==> config.mk <==
export PLATFORM = ihp-sg13g2
export DESIGN_NAME = ins_fetch_unit
export DESIGN_NICKNAME = d
export VERILOG_FILES = /design/src/rtl/ins_fetch_unit.sv
export SDC_FILE = /design/constraint.sdc
export NUM_CORES = 1
export LEC_CHECK = 0
export ABC_AREA = 1
export ABC_CLOCK_PERIOD_IN_PS = 950
export BUFFER_PORTS_ARGS = -buffer_cell sg13g2_buf_2
export CELL_PAD_IN_SITES_DETAIL_PLACEMENT = 0
export CELL_PAD_IN_SITES_GLOBAL_PLACEMENT = 2
export CORE_UTILIZATION = 26
export DETAILED_ROUTE_END_ITERATION = 10
export PLACE_DENSITY_LB_ADDON = 0.08
export SLEW_MARGIN = 10
export SYNTH_ARGS = -nofsm -noshare
export SYNTH_HDL_FRONTEND = slang
export SYNTH_SLANG_ARGS = --single-unit
==> constraint.sdc <==
create_clock -name clk -period 0.95 [get_ports clk]
set_clock_uncertainty 0.1 [all_clocks]
set_input_delay 0.095 -clock clk [delete_from_list [all_inputs] [get_ports clk]]
set_output_delay 0.095 -clock clk [all_outputs]
set_load 0.05 [all_outputs]
==> src/rtl/ins_fetch_unit.sv <==
// Instruction fetch unit: drives the instruction RAM read address, absorbs the RAM's
// one-edge read latency and presents a valid/ready instruction stream to the core.

module ins_fetch_unit_checker #(
  parameter int DEPTH      = 256,
  parameter int ADDR_WIDTH = $clog2(DEPTH)
) (
  input logic                  clk,
  input logic                  rstN,
  input logic                  active,
  input logic                  jump,
  input logic [ADDR_WIDTH-1:0] jump_addr
);

  // A jump that will be taken must target an address inside the RAM.
  jump_in_range_a : assert property (
    @(posedge clk) disable iff (!rstN)
    (active && jump) |-> ({1'b0, jump_addr} < (ADDR_WIDTH + 1)'(DEPTH))
  ) else $error("jump_addr outside instruction RAM");

endmodule

module ins_fetch_unit #(
  parameter int WIDTH      = 8,
  parameter int DEPTH      = 256,
  parameter int ADDR_WIDTH = $clog2(DEPTH),
  parameter int START_ADDR = 0
) (
  input  logic                  clk,
  input  logic                  rstN,
  input  logic                  start,
  input  logic                  halt,
  input  logic                  jump,
  input  logic [ADDR_WIDTH-1:0] jump_addr,
  output logic [ADDR_WIDTH-1:0] ram_addr,
  input  logic [WIDTH-1:0]      ram_data,
  output logic                  ins_valid,
  input  logic                  ins_ready,
  output logic [WIDTH-1:0]      ins_out,
  output logic [ADDR_WIDTH-1:0] ins_pc,
  output logic                  busy
);

  localparam logic [ADDR_WIDTH-1:0] START_PC = ADDR_WIDTH'(START_ADDR);
  localparam logic [ADDR_WIDTH-1:0] LAST_PC  = ADDR_WIDTH'(DEPTH - 1);

  typedef enum logic {
    ST_IDLE = 1'b0,
    ST_RUN  = 1'b1
  } state_t;

  state_t                state_r, state_s;
  logic [ADDR_WIDTH-1:0] req_pc_r, req_pc_s;
  logic [ADDR_WIDTH-1:0] resp_pc_r, resp_pc_s;
  logic                  resp_valid_r, resp_valid_s;
  logic                  stall_s;

  // Explicit compare so DEPTH need not be a power of two.
  function automatic logic [ADDR_WIDTH-1:0] next_pc(input logic [ADDR_WIDTH-1:0] pc);
    if (pc == LAST_PC) begin
      return '0;
    end else begin
      return pc + ADDR_WIDTH'(1);
    end
  endfunction

  assign stall_s = resp_valid_r & ~ins_ready;
  // While stalled, re-present the held address so ram_data keeps matching ins_pc.
  assign ram_addr  = stall_s ? resp_pc_r : req_pc_r;
  assign ins_out   = ram_data;
  assign ins_pc    = resp_pc_r;
  assign ins_valid = resp_valid_r;
  assign busy      = (state_r == ST_RUN);

  // State and fetch pointer registers.
  always_ff @(posedge clk or negedge rstN) begin
    if (!rstN) begin
      state_r      <= ST_IDLE;
      req_pc_r     <= START_PC;
      resp_pc_r    <= '0;
      resp_valid_r <= 1'b0;
    end else begin
      state_r      <= state_s;
      req_pc_r     <= req_pc_s;
      resp_pc_r    <= resp_pc_s;
      resp_valid_r <= resp_valid_s;
    end
  end

  // Next-state logic; in RUN halt outranks jump, which outranks advancing.
  always_comb begin
    state_s      = state_r;
    req_pc_s     = req_pc_r;
    resp_pc_s    = resp_pc_r;
    resp_valid_s = resp_valid_r;
    case (state_r)
      ST_IDLE: begin
        resp_valid_s = 1'b0;
        if (start) begin
          state_s  = ST_RUN;
          req_pc_s = START_PC;
        end else begin
          state_s  = ST_IDLE;
        end
      end
      ST_RUN: begin
        if (halt) begin
          if (!stall_s) begin
            resp_valid_s = 1'b0;
            state_s      = ST_IDLE;
          end else begin
            state_s      = ST_RUN;
          end
        end else if (jump) begin
          req_pc_s     = jump_addr;
          resp_valid_s = 1'b0;
        end else if (!stall_s) begin
          resp_pc_s    = req_pc_r;
          resp_valid_s = 1'b1;
          req_pc_s     = next_pc(req_pc_r);
        end else begin
          resp_valid_s = resp_valid_r;
        end
      end
      default: begin
        state_s      = ST_IDLE;
        req_pc_s     = START_PC;
        resp_pc_s    = '0;
        resp_valid_s = 1'b0;
      end
    endcase
  end

  ins_fetch_unit_checker #(
    .DEPTH      (DEPTH),
    .ADDR_WIDTH (ADDR_WIDTH)
  ) u_checker (
    .clk       (clk),
    .rstN      (rstN),
    .active    (busy & ~halt),
    .jump      (jump),
    .jump_addr (jump_addr)
  );

endmodule
[Word level (Yosys, flattened, before mapping)]
Index checks and enable logic that the tools add are counted.
Cells by class
  $add $sub $neg: 1
  equal/unequal tests: 5
  mux-type cells: 16
  bitwise operators: 5
  reductions and logical operators: 3
Operators with widths (number)
  2-to-1 mux 8 bit: 6
  case mux 8 bit (2 select lines): 1
  adder 8 x 1 -> 8 bit, second input constant: 1
  equality test 8 bit, second input constant: 1
  2-to-1 mux 1 bit: 7
  != test 3 bit, second input constant: 2
  AND reduction 3 bit: 2
  != test 2 bit, second input constant: 2
  NOT 1 bit: 4
  case mux 1 bit (2 select lines): 2
  AND reduction 2 bit: 1
  bitwise AND 1 bit: 1
Storage, ports and cells
  flip-flop bits (word level): 18
  input port bits: 22
  output and inout bits: 26
  word-level logic and storage cells: 34

[Longest topological paths before layout]
  depth in word-level cells: 6
  gate-level depth with buffers: 8
  depth with buffers taken out: 8

[Least setup slack after synthesis]
OpenSTA, ideal clock, no wires.
  kind: register -> register
  from: reg resp_valid_r, in the netlist ins_valid
  to: reg resp_pc_r[0], in the netlist ins_pc[0]
  library setup time: 125 ps
  data arrival time: 1151 ps
  required time: 725 ps
  path slack: -426 ps
  stages on the path, launching flop included: 6
  buffers on the path: 1
  period minus slack after synthesis: 1376 ps
  path through: dfrbpq_1 inv_1 nor2_2 buf_2 o21ai_1 mux2_1
On the way
  word-level cells in the longest chain between the ends: 2
RTL lines
  start, declared: line 55  | logic resp_valid_r, resp_valid_s;
  start signal, assigned: line 86  | resp_valid_r <= resp_valid_s;
  bitwise AND 1 bit: line 67  | assign stall_s = resp_valid_r & ~ins_ready;
  2-to-1 mux 8 bit
  named net ram_addr[0]: line 35  | output logic [ADDR_WIDTH-1:0] ram_addr,
  end signal, assigned: line 85  | resp_pc_r <= resp_pc_s;
  end, declared: line 54  | logic [ADDR_WIDTH-1:0] resp_pc_r, resp_pc_s;
The timed path passes the listed nets, and every way through them passes these cells.
A chain may end at the register's enable or synchronous reset.

[Worst setup path in the final report]
  from: reg resp_valid_r, in the netlist ins_valid
  to: out ram_addr[5]
On the way
  word-level cells in the longest chain between the ends: 2
RTL lines (line)
  bitwise AND 1 bit: 67
  2-to-1 mux 8 bit
  end, declared: 35
Every way passes these cells.

==> metrics <==
Synth cell types 22; detailed-route wire length per cell 22.3 um; via count 971; FF-to-FF End ins_pc[1]$_DFFE_PN0P_; CTS tree done; outcome complete, but fails checks; starting density of the core 0.266; Net Count, Synth 147; total iterations of the first detailed-routing run 4; max_cap viols 0; FMAX 0.880 GHz; Vias/cell 5.03; Root Driver buf_4; CP Capture Type primary output; failing checks negative setup slack; final wirelength 4300 um; Worst-path clk slew 0.04 ns; Post-Syn Instances 125; Synth Area per Inst 15.0 um2; yosys warns 1; final-report setup violation count 21; final cycle utilization of the critical path 1.20; Yosys reg bits 18; Top FF cell, synth dfrbpq_1; P per Cell Area 1310 nW/um2; Post-Place Worst Slack -0.0760 ns; Core Region 7030 um2; antenna violations before repair 0; startpoint class of the critical path flop; Die Area 14,400 um2; DPL Wire Length 3450 um; Slew HR 0.939; # fillers 480; worst hold start start; # DRC 0; Die Ht 120 um; sequential element share of the synthesized area 0.471; setup slack, reg-to-reg -0.09 ns; num ports 48; Port Buffers 31; Worst EP required 0.75 ns; commonest non-fill, non-tap cell in the layout buf_2; vias in the first global route 1,076; Arr. time, crit path 0.94 ns; Hold Vio Cnt, Final 0; Final Net Count 215; Hold Path Class primary input to flop; RSZ-0062 raised after global routing yes; row count 22; depth of the CTS H-tree 2; DRT Metal2 WL 2280 um; GPL Wtd Cong 0.479; Worst Hold End busy$_DFF_PN0_; all-layer global routing usage 0.0432; Setup CP Type flop to primary output; # clock sinks 18; Metal3 wire length 1950 um; most frequent cells in the layout buf_2 (30), buf_1 (27), o21ai_1 (19); clock latency on the worst-skew pair 0.19 ns; RR Startpoint ins_valid$_DFFE_PN0P_; crit-path max FO 4; Detail Route Antenna Nets 0; gr ovfl total 0; overall die width 120 um; Area Overhead vs Synth 41.0%; Tmin final 1.14 ns; share of cells above drive strength 1 0.358; hold slack 0.0327 ns; Slew Limit Fails 0; R2R depth 6; max-fanout violation count 0; Diodes inserted 0; Pleak 286 nW; worst setup margin -0.186 ns; Worst Max-Slew Pin Slew 0.152 ns; Netlist Area Pre-Place 1870 um2; Tapcells 0; Longest Clk Path Bufs 2; Num CTS Buffers 5; wire length on Metal4 72 um; pin count of the biggest net entering global routing 9; first-pass GRT wire length 6620 um; maximum VDD drop 8.99 mV; violation count after the first detailed-route iteration 37; worst hold path cell count 3
## synthesized netlist by cell type (2+ instances only)
cell | count | area, um2
nor3_2 | 2 | 32.7
buf_1 | 8 | 58.1
inv_1 | 16 | 87.1
dfrbpq_1 | 18 | 882
nor3_1 | 2 | 18.1
a21oi_1 | 5 | 45.4
nor2_1 | 7 | 50.8
inv_2 | 2 | 14.5
nand3_1 | 7 | 63.5
o21ai_1 | 19 | 172
nand2b_1 | 4 | 36.3
mux2_1 | 9 | 163
nand2_1 | 17 | 123
## metal layers
layer,part of all wire,vias to the layer above,GRT usage
Metal5,0,-,0
Metal4,0.017,0,0.00466
Metal3,0.45,16,0.0712
Metal2,0.53,400,0.101
Metal1,-,555,-
## what timing repair did
item / CTS / global route
hold endpoints to repair: 0 / 1
gates resized for setup: 15 / 6
pin swaps: 4 / 3
setup endpoints to repair: 23 / 24
hold buffers: 0 / 1
setup buffers: 13 / 6
## power breakdown
| group | switching (mW) | internal (mW) | total, mW |
|---|---|---|---|
| combinational | 0.906 | 0.594 | 1.50 |
| sequential | 0.138 | 1.42 | 1.56 |
| clock | 0.191 | 0.200 | 0.391 |
## cell families after synthesis
family          Yosys count  synth area share
buf+inv                  28             0.103
flops                    18             0.471
xor+xnor                  1           0.00776
compound gates           26             0.130
simple gates             42             0.190
mux                      10            0.0980
## area by class of cell
| class | instances | area, um2 | area share |
|---|---|---|---|
| inverter | 18 | 111 | 0.0420 |
| clock buffer | 5 | 72.6 | 0.0275 |
| clock inverter | 2 | 10.9 | 0.00413 |
| multi-input combinational | 79 | 831 | 0.315 |
| sequential | 18 | 885 | 0.336 |
| timing repair buffer | 71 | 728 | 0.276 |
## state kept, by name, summed over array words and instances (netlist names)
signal and cells:
ins_pc 8, req_pc_r 8, busy 1, ins_valid 1
## worst max path at each step
stage,from,to,slack (ns),depth (start not counted)
4_1_cts,ins_valid$_DFFE_PN0P_,ram_addr[5],-0.21,5
6_report,ins_valid$_DFFE_PN0P_,ram_addr[5],-0.19,5
5_1_grt,ins_valid$_DFFE_PN0P_,ram_addr[5],-0.25,5
3_3_place_gp,ins_valid$_DFFE_PN0P_,ram_addr[5],-0.04,5
2_1_floorplan,ins_valid$_DFFE_PN0P_,ins_pc[3]$_DFFE_PN0P_,-0.33,5
3_5_place_dp,req_pc_r[0]$_DFFE_PN0P_,req_pc_r[7]$_DFFE_PN0P_,-0.08,7
## per-stage QoR
step	utilization	instances	setup TNS, ns	power [mW]	area, um2
global route	0.376	193	-3.70	3.65	2640
detailed placement	0.334	172	-0.334	2.91	2340
global placement	0.334	172	-0.280	2.90	2340
finish	0.376	193	-2.09	3.45	2640
floorplan	-	125	-3.00	2.47	1900
CTS	0.368	190	-2.41	3.47	2590
## worst max-delay path, cell delays in order, from the launching register on
cell,delay (ns)
dfrbpq_2,0.19
inv_2,0.03
nor2_2,0.11
buf_2,0.13
mux2_2,0.20
buf_8,0.10
(Power assumes the default switching activity.)
